## config.mk

```make
export PLATFORM = ihp-sg13g2
export DESIGN_NAME = acc_rf_wr_arbiter
export DESIGN_NICKNAME = d
export VERILOG_FILES = /design/src/rtl/acc_pkg.sv /design/src/rtl/acc_wr_fifo.sv /design/src/rtl/acc_rf_wr_arbiter.sv
export SDC_FILE = /design/constraint.sdc
export NUM_CORES = 1
export LEC_CHECK = 0
export BUFFER_PORTS_ARGS = -buffer_cell sg13g2_buf_2
export CORE_ASPECT_RATIO = 1.5
export CORE_MARGIN = 30
export CORE_UTILIZATION = 50
export CTS_CLUSTER_SIZE = 6
export DETAILED_ROUTE_END_ITERATION = 10
export GPL_TIMING_DRIVEN = 0
export PLACE_DENSITY = 0.72
export SYNTH_ARGS = -nofsm -noshare
export SYNTH_HDL_FRONTEND = slang
export SYNTH_SLANG_ARGS = --single-unit
```

## constraint.sdc

```tcl
create_clock -name clk_i -period 3.3 [get_ports clk_i]
set_input_delay 0.66 -clock clk_i [delete_from_list [all_inputs] [get_ports clk_i]]
set_output_delay 0.66 -clock clk_i [all_outputs]
set_load 0.02 [all_outputs]
```

## src/rtl/acc_pkg.sv

```systemverilog
// Shared accelerator types: register-file address/data and the write bundle
// used both for buffered entries and for the register-file write port.
package acc_pkg;

  localparam int unsigned REG_ADDR_W = 5;
  localparam int unsigned DATA_W     = 32;

  typedef logic [REG_ADDR_W-1:0] reg_addr_t;
  typedef logic [DATA_W-1:0]     data_t;

  typedef struct packed {
    logic      valid;
    reg_addr_t addr;
    data_t     data;
  } rf_wr_t;

endpackage

```

## src/rtl/acc_wr_fifo.sv

```systemverilog
// Ordered buffer of accelerator writes with kill-by-address and a
// youngest-valid-match lookup used for read bypass.
module acc_wr_fifo
  import acc_pkg::*;
#(
  parameter int unsigned DEPTH = 4,
  parameter int unsigned CNT_W = $clog2(DEPTH + 1)
) (
  input  logic             clk_i,
  input  logic             rst_i,
  input  logic             push_i,
  input  rf_wr_t           push_data_i,
  input  logic             pop_i,
  input  logic             kill_i,
  input  reg_addr_t        kill_addr_i,
  input  reg_addr_t        lookup_addr_i,
  output rf_wr_t           head_o,
  output logic             empty_o,
  output logic             full_o,
  output logic [CNT_W-1:0] count_o,
  output logic             hit_o,
  output data_t            hit_data_o
);

  localparam int unsigned PTR_W = $clog2(DEPTH);

  rf_wr_t           mem [DEPTH];
  logic [PTR_W-1:0] rd_ptr;
  logic [PTR_W-1:0] wr_ptr;
  logic [CNT_W-1:0] count;

  // Kill is applied before the push so a same-edge push stays valid (it is newer).
  always_ff @(posedge clk_i) begin
    if (rst_i) begin
      rd_ptr <= '0;
      wr_ptr <= '0;
      count  <= '0;
      for (int i = 0; i < DEPTH; i++) mem[PTR_W'(i)] <= '0;
    end else begin
      if (kill_i) begin
        for (int i = 0; i < DEPTH; i++) begin
          if (mem[PTR_W'(i)].addr == kill_addr_i) mem[PTR_W'(i)].valid <= 1'b0;
        end
      end
      if (push_i) begin
        mem[wr_ptr] <= push_data_i;
        wr_ptr      <= wr_ptr + PTR_W'(1);
      end
      if (pop_i) rd_ptr <= rd_ptr + PTR_W'(1);
      count <= count + CNT_W'(push_i) - CNT_W'(pop_i);
    end
  end

  // Walk head to tail; the last valid match is the youngest.
  always_comb begin
    logic [PTR_W-1:0] idx;
    idx        = '0;
    hit_o      = 1'b0;
    hit_data_o = '0;
    for (int i = 0; i < DEPTH; i++) begin
      idx = rd_ptr + PTR_W'(i);
      if ((CNT_W'(i) < count) && mem[idx].valid && (mem[idx].addr == lookup_addr_i)) begin
        hit_o      = 1'b1;
        hit_data_o = mem[idx].data;
      end
    end
  end

  assign head_o  = mem[rd_ptr];
  assign empty_o = (count == '0);
  assign full_o  = (count == CNT_W'(DEPTH));
  assign count_o = count;

endmodule

```

## src/rtl/acc_rf_wr_arbiter.sv

```systemverilog
// Arbitrates the single register-file write port between CPU writeback
// (absolute priority) and buffered/fall-through accelerator writes.
module acc_rf_wr_arbiter
  import acc_pkg::*;
#(
  parameter int unsigned DEPTH = 4,
  parameter int unsigned CNT_W = $clog2(DEPTH + 1)
) (
  input  logic             clk_i,
  input  logic             rst_i,
  input  logic             cpu_wren_i,
  input  reg_addr_t        cpu_waddr_i,
  input  data_t            cpu_wdata_i,
  input  logic             acc_wren_i,
  input  reg_addr_t        acc_waddr_i,
  input  data_t            acc_wdata_i,
  output logic             acc_wready_o,
  output logic             rf_wren_o,
  output reg_addr_t        rf_waddr_o,
  output data_t            rf_wdata_o,
  input  reg_addr_t        raddr_i,
  input  data_t            rf_rdata_i,
  output data_t            rdata_o,
  output logic             rvalid_o,
  output logic [CNT_W-1:0] pending_o,
  output logic             busy_o
);

  rf_wr_t           port;
  rf_wr_t           head;
  rf_wr_t           push_data;
  logic             push;
  logic             pop;
  logic             fall;
  logic             kill;
  logic             empty;
  logic             full;
  logic             hit;
  data_t            hit_data;
  logic [CNT_W-1:0] count;

  acc_wr_fifo #(
    .DEPTH (DEPTH),
    .CNT_W (CNT_W)
  ) u_fifo (
    .clk_i         (clk_i),
    .rst_i         (rst_i),
    .push_i        (push),
    .push_data_i   (push_data),
    .pop_i         (pop),
    .kill_i        (kill),
    .kill_addr_i   (cpu_waddr_i),
    .lookup_addr_i (raddr_i),
    .head_o        (head),
    .empty_o       (empty),
    .full_o        (full),
    .count_o       (count),
    .hit_o         (hit),
    .hit_data_o    (hit_data)
  );

  // Priority mux: CPU, then buffer head, then zero-latency fall-through.
  // x0 writes are swallowed; nothing commits while reset is asserted.
  always_comb begin
    port = '0;
    pop  = 1'b0;
    push = 1'b0;
    fall = 1'b0;
    if (!rst_i) begin
      if (cpu_wren_i) begin
        if (cpu_waddr_i != '0) begin
          port.valid = 1'b1;
          port.addr  = cpu_waddr_i;
          port.data  = cpu_wdata_i;
        end
      end else if (!empty) begin
        pop = 1'b1;
        if (head.valid) port = head;
      end else if (acc_wren_i && (acc_waddr_i != '0)) begin
        fall       = 1'b1;
        port.valid = 1'b1;
        port.addr  = acc_waddr_i;
        port.data  = acc_wdata_i;
      end
      push = acc_wren_i && !full && (acc_waddr_i != '0) && !fall;
    end
  end

  always_comb begin
    push_data       = '0;
    push_data.valid = 1'b1;
    push_data.addr  = acc_waddr_i;
    push_data.data  = acc_wdata_i;
  end

  assign kill         = !rst_i && cpu_wren_i && (cpu_waddr_i != '0);
  assign acc_wready_o = !full;
  assign rf_wren_o    = port.valid;
  assign rf_waddr_o   = port.addr;
  assign rf_wdata_o   = port.data;
  assign rdata_o      = hit ? hit_data : rf_rdata_i;
  assign rvalid_o     = (raddr_i != '0);
  assign pending_o    = count;
  assign busy_o       = (count != '0);

endmodule

```

======== Word-level counts from Yosys, hierarchy flattened ========
Memories as Yosys holds them, arrays and structs flattened. A register that Yosys moved wholly into a read port is not among the register bits.
Index checks and enable logic that the tools add are counted.
operators by class
  $add $sub $neg .......................... 6
  magnitude comparators ................... 4
  equality and inequality tests ........... 7
  mux-type cells .......................... 40
  bitwise operators ....................... 2
  reduce and logical (&&, ||, !) cells .... 22
operators by type and width
  kind                                                                  count
  38-bit two-way mux                                                    6
  32-bit two-way mux                                                    5
  5-bit equality test                                                   6
  1-bit two-way mux                                                     27
  5-bit nonzero test                                                    3
  1-bit logical AND                                                     14
  1-bit by 3-bit < comparator with 1-bit output (first input constant)  2
  2-bit by 3-bit < comparator with 1-bit output (first input constant)  2
  2-bit by 1-bit adder with 2-bit output (second input constant)        2
  2-bit adder (second input constant)                                   2
  2-bit two-way mux                                                     2
  3-bit by 1-bit adder with 3-bit output                                1
  3-bit equality test (second input constant)                           1
  1-bit logical NOT                                                     3
  3-bit logical NOT                                                     1
  3-bit nonzero test                                                    1
  3-bit by 1-bit subtractor with 3-bit output                           1
  1-bit bitwise OR                                                      2
word-level totals
  bits in registers ....................... 7
  RAM bits ................................ 152
  input bits .............................. 115
  word-level logic and storage cells ...... 85
  memories kept ........................... 1
memory list
  memory      depth  width  read ports  clocked after Yosys merged registers in  write ports  line               RTL
  u_fifo.mem  4      38     6           1                                        3            acc_wr_fifo.sv:27  rf_wr_t mem [DEPTH];

======== Longest topological paths before layout ========
Gate-level depths: netlist of the first run.
  depth in word-level cells ............... 12
  gate-level depth with buffers ........... 13
  gate-level depth less buffers ........... 7

======== Hierarchy ========
Synthesis of the first run repeated with hierarchy kept, for this count alone.
second synthesis, totals
  cells, all modules ...................... 1422
  area total of the unflattened synthesis .. 23828.9 um2
by module, submodules not included
  module             times used  cells each  area each (um2)  seq. area each (um2)
  acc_wr_fifo        1           1232        21687.5          7887.2
  acc_rf_wr_arbiter  1           190         2141.4           0.0

======== Worst setup path after synthesis of the first run ========
Ideal clock, no wire load.
  kind .................................... input port to output port
  from .................................... in raddr_i[4]
  to ...................................... out rdata_o[10]
  arrival ................................. 1.773 ns
  data required time ...................... 2.640 ns
  slack ................................... 0.867 ns
  stages .................................. 10
  buffers on the path ..................... 4
  path through ............................ buf_1 xnor2_1 nand4_1 nor4_2 buf_8 nor2_2 buf_8 buf_16 nand3_1 nand3_1
between the ends
  cells in the longest elaborated chain, start to end .. 7
  elaborated cells between the ends (all ways) .. 17
  those cells by class .................... eq/ne (4); mux (9); reduce/logical (4)
RTL lines
  item                                                                         line                      RTL
  start, declared                                                              acc_rf_wr_arbiter.sv:21   input reg_addr_t raddr_i,
  5-bit equality test                                                          acc_wr_fifo.sv:62         if ((CNT_W'(i) < count) && mem[idx].valid && (mem[idx].addr == lookup_addr_i)) begin
  1-bit logical AND                                                            acc_wr_fifo.sv:62
  32-bit two-way mux / 1-bit two-way mux (equally long branches) (4 in a row)  acc_wr_fifo.sv:62
  32-bit two-way mux *                                                         acc_rf_wr_arbiter.sv:101  assign rdata_o = hit ? hit_data : rf_rdata_i;
  end, declared                                                                acc_rf_wr_arbiter.sv:23   output data_t rdata_o,
Every way passes the cells marked *; elsewhere a longest branch is shown, timed or not.

==> results of run 1 <==
==> layout make-up <==
cell class,count,share of cell area
clock inverters,1,0.0001760
multi-input cells,965,0.4453
inverters,41,0.007274
clock buffers,49,0.04863
flip-flops and latches,159,0.2518
tie cells,159,0.03731
plain buffers,346,0.1323
repair buffers,272,0.07714
==> path summary, 6_finish.rpt <==
kind,cells past startpoint,endpoint
worst max-delay path,11,rdata_o[31]
worst min-delay path,2,u_fifo.mem[0][37]
worst max register to register,15,u_fifo.mem[0][9]
worst min register to register,2,u_fifo.mem[0][37]
==> power breakdown <==
group,switching [mW],internal (mW)
logic,0.430,0.413
registers,0.0136,2.73
clock network,0.679,1.44
total,1.12,4.58
==> worst min-delay path: stages, from the launching register on <==
cell	delay (ps)
dfrbpq_1	200
nand3_1	50
nand2b_1	60
==> layer usage <==
metal,share of wire,vias up,track usage
Metal3,0.41,833,0.1729
Metal4,0.094,28,0.01698
Metal5,0.0038,-,0.0006163
Metal1,-,6362,-
Metal2,0.49,6339,0.3047
==> synthesized netlist by cell type <==
cell type    n
nand2_1    208
buf_1      206
dfrbpq_1   159
mux4_1     145
o21ai_1    142
a21oi_1    110
nand3_1    100
mux2_1      83
buf_2       54
buf_8       48
inv_1       40
a22oi_1     38
nand4_1     37
buf_4       25
xnor2_1     18
nor2_1      17
xor2_1      17
buf_16      13
nand2_2     13
nor3_1       6
nor4_1       5
nand2b_1     4
and3_1       3
nor2b_1      3
or2_1        3
a21o_1       2
and2_1       2
nor4_2       2
or4_1        2
and2_2       1
and4_1       1
inv_2        1
nand3b_1     1
nor2_2       1
nor2b_2      1
tiehi        1
==> state kept, by name, indices dropped and copies added, names as in the netlist, named ones only <==
name            flops
u_fifo.mem        150
u_fifo.count_o      3
u_fifo.rd_ptr       2
u_fifo.wr_ptr       2
==> what timing repair did <==
| item | in CTS | in global routing |
|---|---|---|
| setup buffers | 0 | 6 |
| hold buffers | 0 | 0 |
| cloned | 0 | 0 |
| resized for setup | 30 | 31 |
| setup endpoints to repair | 48 | 42 |
| pin swaps | 0 | 10 |
| hold endpoints to repair | 0 | 0 |
==> cells by family (layout without fill, tap and decap cells) <==
kind of cell    count (synthesis)  in the layout  synth area share
simple gates                  410            410            0.1345
xor+xnor                       35             35           0.01967
other cells                     1            159         0.0002810
compound gates                292            292            0.1055
flops                         159            159            0.3016
buf+inv                       387            709            0.1663
mux                           228            228            0.2722
==> through the flow <==
step | area, sq um | cells | total power, mW | util
floorplan | 26980 | 1670 | 3.346 | -
global placement | 28260 | 1811 | 3.537 | 0.5527
detailed placement | 29160 | 1936 | 3.588 | 0.5704
CTS | 30750 | 1986 | 5.692 | 0.6015
global route | 30930 | 1992 | 5.853 | 0.6049
finish | 30930 | 1992 | 5.708 | 0.6049
==> summary.txt, run 1 <==
Worst setup path
  – CP endpoint kind: output pin
  – Cells along the critical path: buf_2, buf_8, buf_4, buf_1, buf_1, mux4_1, nand3_1, a21oi_1, o21ai_1, nand3_1, buf_2
  – Critical path class: reg -> out
  – R2r setup slk: 570 ps
  – RR Startpoint: u_fifo.count_o[2]
  – Worst path arrival time: roughly 2500 ps
  – Slowest library cell on the worst path: buf_1
  – Worst-path maximum fanout: 8
  – Req. time, crit path: 2640 ps
  – Buffers & Inverters on Critical Path: 6
  – CP peak stage delay: approximately 450 ps
  – Delay-heaviest family, CP: buffers and inverters
  – Type of origin of the critical path: flip-flop

Routing
  – Routed wl Metal3: 31670 um
  – Routed wl Metal4: between 7000 and 8000 um
  – DRT Wirelength: 77180 um
  – DR vias/cell: around 6.8
  – Drt pass-1 iters: 5
  – WL/cell: 38.75 um
  – DR iter-0 viols: 1048
  – Vias: 13560
  – Final ANT Viol Nets: 0
  – DRC: 0
  – DRT Metal2 WL: 37980 um

Layout
  – Diodes inserted: 0
  – Commonest non-fill, non-tap cell in the layout: buf_1
  – Final net count: 2108
  – Filler cell count: about 2700
  – Synth-to-Final Area Change: 19.74%
  – Multi-input gate area: about 0.014 sq mm
  – FF+latch area: 0.007789 sq mm
  – Share of layout cells above drive strength 1: 0.1978
  – Most frequent cells in the layout: 296 x buf_1, 220 x buf_2, 208 x nand2_1, 159 x dfrbpq_1, 159 x tiehi

STA
  – Final Hold Viols: 0
  – Pins Over Slew Limit: 0
  – Post-route setup slack: approximately 140 ps
  – Slew HR: 0.7729
  – Endpoints failing setup: 0
  – Min Clock Period, post-route: 3165 ps
  – Tcrit/Tclk final: 0.9590
  – Fin Setup TNS: 0 ps
  – Hold Slack: about 350 ps
  – Worst-margin pin slew: 569.4 ps
  – FMAX: 316.0 MHz
  – Skew final: 5.137 ps
  – Max-fanout violation count: 1

Floorplanning
  – Chip width: 245.6 um
  – Core box area: 0.05113 sq mm
  – Die Area: ~0.083 sq mm
  – Die H: 338.4 um
  – Total number of tap cells: 0
  – Io pins: 191
  – Initial cell density of the core: 0.5052
  – Rows: 73

Logic synthesis
  – Synthesized cell area: 0.02583 sq mm
  – Ys Warns: 3
  – Mean Syn Cell Area: 17.08 sq um
  – Yosys reg bits: 159
  – Synth top area share: 0.3016
  – Seq/Total Area, Yosys: 0.3016
  – Post-synth top area cell: dfrbpq_1
  – Top post-synthesis cells by area: dfrbpq_1 30%, mux4_1 21%, nand2_1 5.8%
  – Cells after Synth: 1512
  – Count of different cell masters after synthesis: 36

Global route
  – Gr ovfl total: 0
  – Largest net degree at the start of global routing: 17
  – Total track usage: 0.1195
  – Initial antenna violation count: 0
  – Vias in the first global route: 13260
  – First-pass GRT wire length: 109200 um

Pwr
  – Power Density: 184.5 mW/mm^2
  – Maximum VDD drop: approximately 0.0086 V
  – LEAKAGE: around 1500 nW

Placement
  – DP Worst Slack: -243.3 ps
  – Port Buffer Count: ~140
  – GP Congestion: 0.5525
  – Placed wire-length estimate: approximately 63000 um

Clock network
  – Clock transition at path regs: about 30 ps
  – Clock Latency Late Sink: about 380 ps
  – Sink Count: around 160
  – CTS tree: done
  – CTS HTree Levels: 5
  – Clock buffer depth: 3
  – CTS Buf Count: between 40 and 50
  – Root buf cell: buf_8

Job
  – Max Cap Viol: 0

Outcome
  – Outcome: complete, but fails checks
  – Violated checks: max-fanout violations

Worst hold path
  – Hold path start: u_fifo.mem[0][37]
  – Worst Hold Class: reg -> reg
Power figures use the tool's default switching activity.
==> inputs of run 2 (changes only) <==
--- a/config.mk
+++ b/config.mk
@@ -5,6 +5,7 @@
 export SDC_FILE = /design/constraint.sdc
 export NUM_CORES = 1
 export LEC_CHECK = 0
+export ABC_AREA = 1
 export BUFFER_PORTS_ARGS = -buffer_cell sg13g2_buf_2
 export CORE_ASPECT_RATIO = 1.5
 export CORE_MARGIN = 30
==> run 2 against run 1 <==
  * The flow still finishes with violations (max-fanout violations)
  * Critical path depth increased by 8
  * Final area increased by 1.1%
  * Combinational power increased by 150%
  * Critical endpoint is now rdata_o[28]
  * Sequential cell count unchanged
  * Clock power about the same
  * Worst hold slack got worse by 63 ps
  * Non-clock buffer count decreased by 120
  * Highest routed layer unchanged
  * Power increased by 27%
  * Largest power group unchanged
==> summary.txt, run 2 <==
Floorplanning
  – Rows: 73 (unchanged)
  – Core box area: 0.05113 sq mm (unchanged)
  – Die H: 338.4 um (unchanged)
  – Chip width: 245.6 um (unchanged)
  – Initial cell density of the core: 0.5052 (unchanged)
  – Io pins: 191 (unchanged)
  – Die Area: 0.08310 sq mm (unchanged)
  – Total number of tap cells: 0 (unchanged)

STA
  – Post-route setup slack: 173.7 ps (+38.57 ps)
  – Max-fanout violation count: 1 (unchanged)
  – Final Hold Viols: 0 (unchanged)
  – Endpoints failing setup: 0 (unchanged)
  – Pins Over Slew Limit: 0 (unchanged)
  – FMAX: 319.9 MHz (+1.2%)
  – Unrepaired setup endpoints after global routing: false
  – Skew final: 7.875 ps (+2.738 ps)
  – Worst-margin pin slew: 425.1 ps (-144.3 ps)
  – Slew HR: 0.8305 (+0.05757)
  – Hold Slack: 289.3 ps (-63.20 ps)
  – Tcrit/Tclk final: 0.9474 (-0.01169)
  – Min Clock Period, post-route: 3126 ps (-38.57 ps)

Clock network
  – CTS Buf Count: 49 (unchanged)
  – Clock Latency Late Sink: 390 ps (about the same)
  – Clock transition at path regs: 30 ps (about the same)
  – Post-CTS Setup Repair Bufs: 0 (unchanged)
  – Clock buffer depth: 3 (unchanged)
  – Sink Count: 159 (unchanged)
  – Root buf cell: buf_8
  – CTS HTree Levels: 5 (unchanged)
  – CTS tree: done

Routing
  – Drt pass-1 iters: 5 (unchanged)
  – DRC: 0 (unchanged)
  – WL/cell: 35.89 um (-7.4%)
  – Vias: 17100 (+26%)
  – DR vias/cell: 6.528 (-4.1%)
  – DRT Wirelength: 94000 um (+22%)
  – DR iter-0 viols: 1677 (+60%)
  – Final ANT Viol Nets: 0 (unchanged)

Outcome
  – Outcome: complete, but fails checks
  – Violated checks: max-fanout violations

Job
  – Max Cap Viol: 0 (unchanged)

Layout
  – Non-filler cells, final: 2619 (+31%)
  – Filler cell count: 2940 (+10%)
  – Diodes inserted: 0 (unchanged)
  – Most frequent cells in the layout: 542 x nand2_1, 285 x o21ai_1, 255 x buf_2, 166 x inv_1, 164 x a21oi_1
  – Share of layout cells above drive strength 1: 0.2318 (+0.03398)
  – Largest register by flop count: u_fifo.mem
  – FF+latch area: 0.007791 sq mm (about the same)
  – Max reg flops: 150 (unchanged)
  – Final net count: 2735 (+30%)
  – Multi-input gate area: 0.01421 sq mm (+3.2%)
  – Post-route design area: 0.03128 sq mm (+1.1%)
  – Synth-to-Final Area Change: 21.12%
  – Commonest non-fill, non-tap cell in the layout: nand2_1

Worst setup path
  – Crit path depth: 19 (+8)
  – Critical path class: reg -> out
  – CP endpoint: rdata_o[28]
  – Slowest library cell on the worst path: a21oi_1
  – Worst setup path startpoint: u_fifo.rd_ptr[0]
  – Worst path arrival time: 2470 ps (-30 ps)
  – R2r setup slk: 1130 ps (+560 ps)
  – Worst-path maximum fanout: 8 (unchanged)
  – CP most frequent cell: nand2_2
  – Buffers & Inverters on Critical Path: 9 (+3)
  – Req. time, crit path: 2640 ps (about the same)
  – CP peak stage delay: 240 ps (-210 ps)
  – RR Startpoint: u_fifo.count_o[2]
  – Delay-heaviest family, CP: buffers and inverters
  – CP endpoint kind: output pin
  – Type of origin of the critical path: flip-flop
  – Reg2reg end: u_fifo.mem[0][7]
  – Worst r2r path cells: 15 (unchanged)
  – Cells along the critical path: buf_16, inv_8, buf_2, buf_8, buf_2, nand2_1, nand2_2, nand2_2, nand2_2, xnor2_1, nor2_1, nand3_1, buf_8, buf_4, buf_1, a21oi_1, nor2_2, nand2_2, buf_2

Pwr
  – Power Density: 232.3 mW/mm^2 (+26%)
  – Maximum VDD drop: 0.01122 V (+31%)
  – Design Power: 7.267 mW (+27%)
  – LEAKAGE: 1412 nW (-4.3%)

Worst hold path
  – Hold Path Depth: 2 (unchanged)
  – Hold path start: u_fifo.mem[1][0]
  – Worst Hold Class: reg -> reg

Global route
  – Largest net degree at the start of global routing: 17 (unchanged)
  – Initial antenna violation count: 0 (unchanged)
  – First-pass GRT wire length: 130600 um (+20%)
  – Vias in the first global route: 15850 (+19%)
  – Gr ovfl total: 0 (unchanged)
  – Total track usage: 0.1457 (+0.02621)

Placement
  – Placed wire-length estimate: 76990 um (+23%)
  – DP Worst Slack: -100.9 ps (+142.4 ps)
  – GP Congestion: 0.5675 (+2.7%)
  – Port Buffer Count: 179 (+27%)
  – Placement-stage cell area: 0.02963 sq mm (+1.6%)
  – DP Cell Count: 2569 (+33%)

Logic synthesis
  – Synth top area share: 0.3016 (about the same)
  – Count of different cell masters after synthesis: 32 (-11%)
  – Most frequent cell after synthesis: nand2_1
  – Seq/Total Area, Yosys: 0.3016 (about the same)
  – Leading cell types by count after synthesis: 544 x nand2_1, 285 x o21ai_1, 165 x a21oi_1, 165 x inv_1, 159 x dfrbpq_1
  – Yosys reg bits: 159 (unchanged)
  – Post-synth top area cell: dfrbpq_1
  – Top post-synthesis cells by area: dfrbpq_1 30%, nand2_1 15%, o21ai_1 10%
  – Cells after Synth: 2090 (+38%)
  – Primary FF master, synth: dfrbpq_1
  – Ys Warns: 3 (unchanged)
  – Mean Syn Cell Area: 12.36 sq um (-28%)
  – Synthesized cell area: 0.02583 sq mm (unchanged)
==> run 2: cell count changes in the layout (fill, tap and decap cells not counted), moves of 39 or more <==
cell / delta
o21ai_1: +143
nand2_2: +77
buf_1: -142
nor2_1: +127
a21oi_1: +54
nand3_1: -54
mux4_1: -145
inv_1: +125
mux2_1: -55
nor2_2: +45
nand2_1: +334
a22oi_1: +39
==> run 2: repair_timing <==
| item | CTS | global route |
|---|---|---|
| gates resized for setup | 20 | 33 |
| hold buffers | 0 | 0 |
| setup endpoints to repair | 34 | 52 |
==> run 2: routing by layer <==
metal   track usage  vias up  routed length (um)
Metal1            -     7766                   -
Metal5            0        -                 386
Metal4      0.04132       45               14970
Metal2       0.3543     7876               40810
Metal3       0.2089     1409               37830
==> run 2: power by group <==
group	internal (mW)	total, mW	switching (mW)
registers	2.91	3.04	0.130
clock network	1.44	2.15	0.704
logic	0.741	2.08	1.34
==> run 2: final cells by class <==
class / count / area share
Multi-Input combinational cell: 1578 / 0.4542
Sequential cell: 159 / 0.2490
Buffer: 177 / 0.09042
Timing Repair Buffer: 321 / 0.08897
Clock buffer: 49 / 0.04808
Tie cell: 159 / 0.03689
Inverter: 175 / 0.03219
Clock inverter: 1 / 0.0001740
==> run 2: worst min path at each step <==
stage	end	slack [ps]
floorplan	u_fifo.mem[1][30]	270
global placement	u_fifo.mem[1][0]	280
detailed placement	u_fifo.mem[1][0]	280
CTS	u_fifo.mem[2][30]	290
global route	u_fifo.mem[1][0]	320
finish	u_fifo.mem[1][0]	290
==> run 2: logic make-up after synthesis <==
kind of cell,count (synthesis),synth area share
AO/OA/AOI/OAI,528,0.1910
XOR/XNOR,21,0.01180
buffers and inverters,352,0.1485
flip-flops,159,0.3016
multiplexers,28,0.01967
other,1,0.0002810
AND/OR/NAND/NOR,1001,0.3272
==> run 2: metrics by stage <==
stage | setup TNS, ps | util
6_report | 0 | 0.6119
5_1_grt | 0 | 0.6119
4_1_cts | 0 | 0.6099
3_5_place_dp | -1364 | 0.5796
3_3_place_gp | 0 | 0.5594
2_1_floorplan | 0 | -
==> run 2: worst min-delay path, stage by stage, from the launching register on <==
cell and delay, ps:
dfrbpq_1 180, nand2_1 40, o21ai_1 40
==> inputs of run 3 (changes only) <==
--- a/config.mk
+++ b/config.mk
@@ -10,10 +10,11 @@
 export CORE_ASPECT_RATIO = 1.5
 export CORE_MARGIN = 30
 export CORE_UTILIZATION = 50
+export CTS_BUF_LIST = sg13g2_buf_8 sg13g2_buf_16
 export CTS_CLUSTER_SIZE = 6
 export DETAILED_ROUTE_END_ITERATION = 10
 export GPL_TIMING_DRIVEN = 0
-export PLACE_DENSITY = 0.72
+export PLACE_DENSITY = 0.8
 export SYNTH_ARGS = -nofsm -noshare
 export SYNTH_HDL_FRONTEND = slang
 export SYNTH_SLANG_ARGS = --single-unit
==> run 3 against run 2 <==
  * The run still ends with max-fanout violations unresolved
  * Wire length down 1.8%
  * Global-route usage is 0.32 points lower
  * Register-to-register slack better by 60 ps
  * Clock skew barely moved
  * Sequential cell count did not move
  * Sequential power barely moved
  * Combinational power is essentially flat
  * Final area about the same
  * Non-clock buffer count unchanged
  * Sequential share of layout area barely moved
  * Setup slack worse by 43 ps
  * Critical endpoint unchanged
  * Largest cell class unchanged
==> summary.txt, run 3 (same netlist as run 2, synthesis figures left out) <==
Layout
  – Diodes inserted: 0 (unchanged)
  – Largest register by flop count: u_fifo.mem
  – End-of-flow core utilization: 0.6115 (about the same)
  – Synth-to-Final Area Change: 21.04% (about the same)
  – Most frequent cells in the layout: 542 x nand2_1, 285 x o21ai_1, 254 x buf_2, 166 x inv_1, 163 x a21oi_1
  – Filler cell count: 2856 (-2.9%)
  – Non-filler cells, final: 2619 (unchanged)
  – Max reg flops: 150 (unchanged)
  – Final net count: 2735 (unchanged)
  – Share of layout cells above drive strength 1: 0.2302 (-0.001527)
  – Commonest non-fill, non-tap cell in the layout: nand2_1

Worst setup path
  – Worst path arrival time: 2510 ps (+40 ps)
  – CP endpoint kind: output pin
  – Reg2reg end: u_fifo.mem[0][30]
  – RR Startpoint: u_fifo.count_o[2]
  – Worst r2r path cells: 15 (unchanged)
  – Critical path class: reg -> out
  – Type of origin of the critical path: flip-flop
  – R2r setup slk: 1190 ps (+60 ps)
  – Worst-path maximum fanout: 8 (unchanged)
  – Req. time, crit path: 2640 ps (about the same)

STA
  – Worst-margin pin slew: 391.1 ps (-33.99 ps)
  – Endpoints failing setup: 0 (unchanged)
  – Fin Setup TNS: 0 ps (unchanged)
  – Skew final: 7.658 ps (-0.2171 ps)
  – Min Clock Period, post-route: 3169 ps (+42.68 ps)
  – Tcrit/Tclk final: 0.9603 (+0.01293)
  – Pins Over Slew Limit: 0 (unchanged)
  – Slew HR: 0.8440 (+0.01355)
  – Max-fanout violation count: 1 (unchanged)
  – Unrepaired setup endpoints after global routing: false
  – Final Hold Viols: 0 (unchanged)
  – FMAX: 315.6 MHz (-1.3%)

Floorplanning
  – Die Area: 0.08310 sq mm (unchanged)
  – Core box area: 0.05113 sq mm (unchanged)
  – Rows: 73 (unchanged)
  – Chip width: 245.6 um (unchanged)
  – Die H: 338.4 um (unchanged)
  – Io pins: 191 (unchanged)
  – Total number of tap cells: 0 (unchanged)
  – Initial cell density of the core: 0.5052 (unchanged)

Pwr
  – Sw Pwr: 2.188 mW (+0.49%)
  – LEAKAGE: 1428 nW (+1.2%)
  – Part of the power in registers: 0.418 (about the same)
  – Combinational power share: 0.286 (about the same)
  – Clock power share: 0.297 (+0.002)
  – Pint: 5.084 mW (about the same)
  – Maximum VDD drop: 0.004444 V (-60%)
  – Switching portion of total power: 0.3008 (+0.001195)
  – Power Density: 232.7 mW/mm^2 (+0.15%)
  – Design Power: 7.274 mW (about the same)

Routing
  – Final ANT Viol Nets: 0 (unchanged)
  – Routed wl Metal3: 36280 um (-4.1%)
  – Vias: 17390 (+1.7%)
  – Routed wl Metal4: 17530 um (+17%)
  – DR iter-0 viols: 1893 (+13%)
  – Drt pass-1 iters: 5 (unchanged)
  – DRC: 0 (unchanged)
  – DR vias/cell: 6.641 (+1.7%)
  – DRT Metal2 WL: 37790 um (-7.4%)
  – DRT Wirelength: 92290 um (-1.8%)
  – WL/cell: 35.24 um (-1.8%)

Job
  – Max Cap Viol: 0 (unchanged)

Placement
  – GP Congestion: 0.5873 (+3.5%)
  – Port Buffer Count: 179 (unchanged)
  – DP Cell Count: 2569 (unchanged)
  – Placed wire-length estimate: 75210 um (-2.3%)

Outcome
  – Outcome: complete, but fails checks
  – Violated checks: max-fanout violations

Clock network
  – CTS HTree Levels: 5 (unchanged)
  – CTS tree: done
  – CTS Buf Count: 49 (unchanged)
  – Sink Count: 159 (unchanged)
  – Clock transition at path regs: 30 ps (about the same)
  – Post-CTS Setup Repair Bufs: 0 (unchanged)
  – Clock buffer depth: 3 (unchanged)
  – Clock Latency Late Sink: 390 ps (about the same)
  – # hold bufs at CTS: 0 (unchanged)
  – Root buf cell: buf_8

Global route
  – Largest net degree at the start of global routing: 17 (unchanged)
  – Initial antenna violation count: 0 (unchanged)
  – Gr ovfl total: 0 (unchanged)
  – Total track usage: 0.1425 (-0.003182)
  – Vias in the first global route: 15710 (-0.83%)
  – First-pass GRT wire length: 128300 um (-1.7%)

Worst hold path
  – Worst Hold Class: reg -> reg
  – Hold Path Depth: 2 (unchanged)
  – Hold EP: u_fifo.mem[2][0]
  – Hold path start: u_fifo.mem[2][0]
-- run 3: critical path: stages (launching register included) --
cell	delay [ps]
dfrbpq_1	170
buf_4	130
buf_8	100
buf_2	170
nand3_1	140
nand2_1	100
xnor2_1	120
nor2b_2	140
nand2_2	90
buf_8	110
buf_2	170
buf_16	120
buf_2	130
nor2_1	70
nand2_1	60
nand2_1	60
nand2_2	80
nand2_2	50
buf_2	110
-- run 3: layout make-up --
type / count / area [sq um] / share of cell area
Clock inverter: 1 / 5.443 / 0.0001741
Timing Repair Buffer: 321 / 2758 / 0.08821
Multi-Input combinational cell: 1578 / 14220 / 0.4547
Sequential cell: 159 / 7789 / 0.2491
Inverter: 175 / 1007 / 0.03221
Tie cell: 159 / 1154 / 0.03691
Buffer: 177 / 2830 / 0.09053
Clock buffer: 49 / 1504 / 0.04811
-- run 3: worst max path at each step --
stage | startpoint | to | depth (start not counted)
finish | flip-flop | rdata_o[28] | 18
global placement | cpu_waddr_i[4] | rf_wdata_o[30] | 9
CTS | u_fifo.rd_ptr[0] | rdata_o[30] | 21
detailed placement | u_fifo.rd_ptr[0] | rdata_o[4] | 23
floorplan | raddr_i[0] | rdata_o[30] | 12
global route | u_fifo.rd_ptr[0] | rdata_o[28] | 20
-- run 3: per-layer routing --
metal   up-vias  share of wire  global-route usage
Metal5        -         0.0074           0.0005341
Metal4      101           0.19             0.04852
Metal3     1706           0.39              0.2007
Metal2     7813           0.41              0.3426
Metal1     7772              -                   -
-- run 3: per-stage QoR --
stage | hold slack (ps) | setup WS [ps] | cell area (sq um)
4_1_cts | 293.3 | 3.612 | 31190
5_1_grt | 300.2 | 2.047 | 31260
2_1_floorplan | 266.6 | 1093 | 26980
6_report | 292.5 | 131.0 | 31260
3_3_place_gp | 279.1 | 364.3 | 28600
3_5_place_dp | 282.0 | -22.09 | 29630
-- run 3: repair_timing --
| item | in CTS | in global routing |
|---|---|---|
| gates cloned | 0 | 0 |
| setup endpoints to repair | 50 | 45 |
| gates resized for setup | 19 | 27 |
-- run 3: power by group through the flow --
stage | clock [mW] | combinational (mW) | sequential (mW)
final | 2.16 | 2.08 | 3.04
after global routing | 2.23 | 2.19 | 3.05
after CTS | 2.13 | 2.00 | 3.03
after detailed placement | 0 | 1.99 | 3.05
after global placement | 0 | 1.81 | 3.04
after floorplan | 0 | 1.23 | 3.02
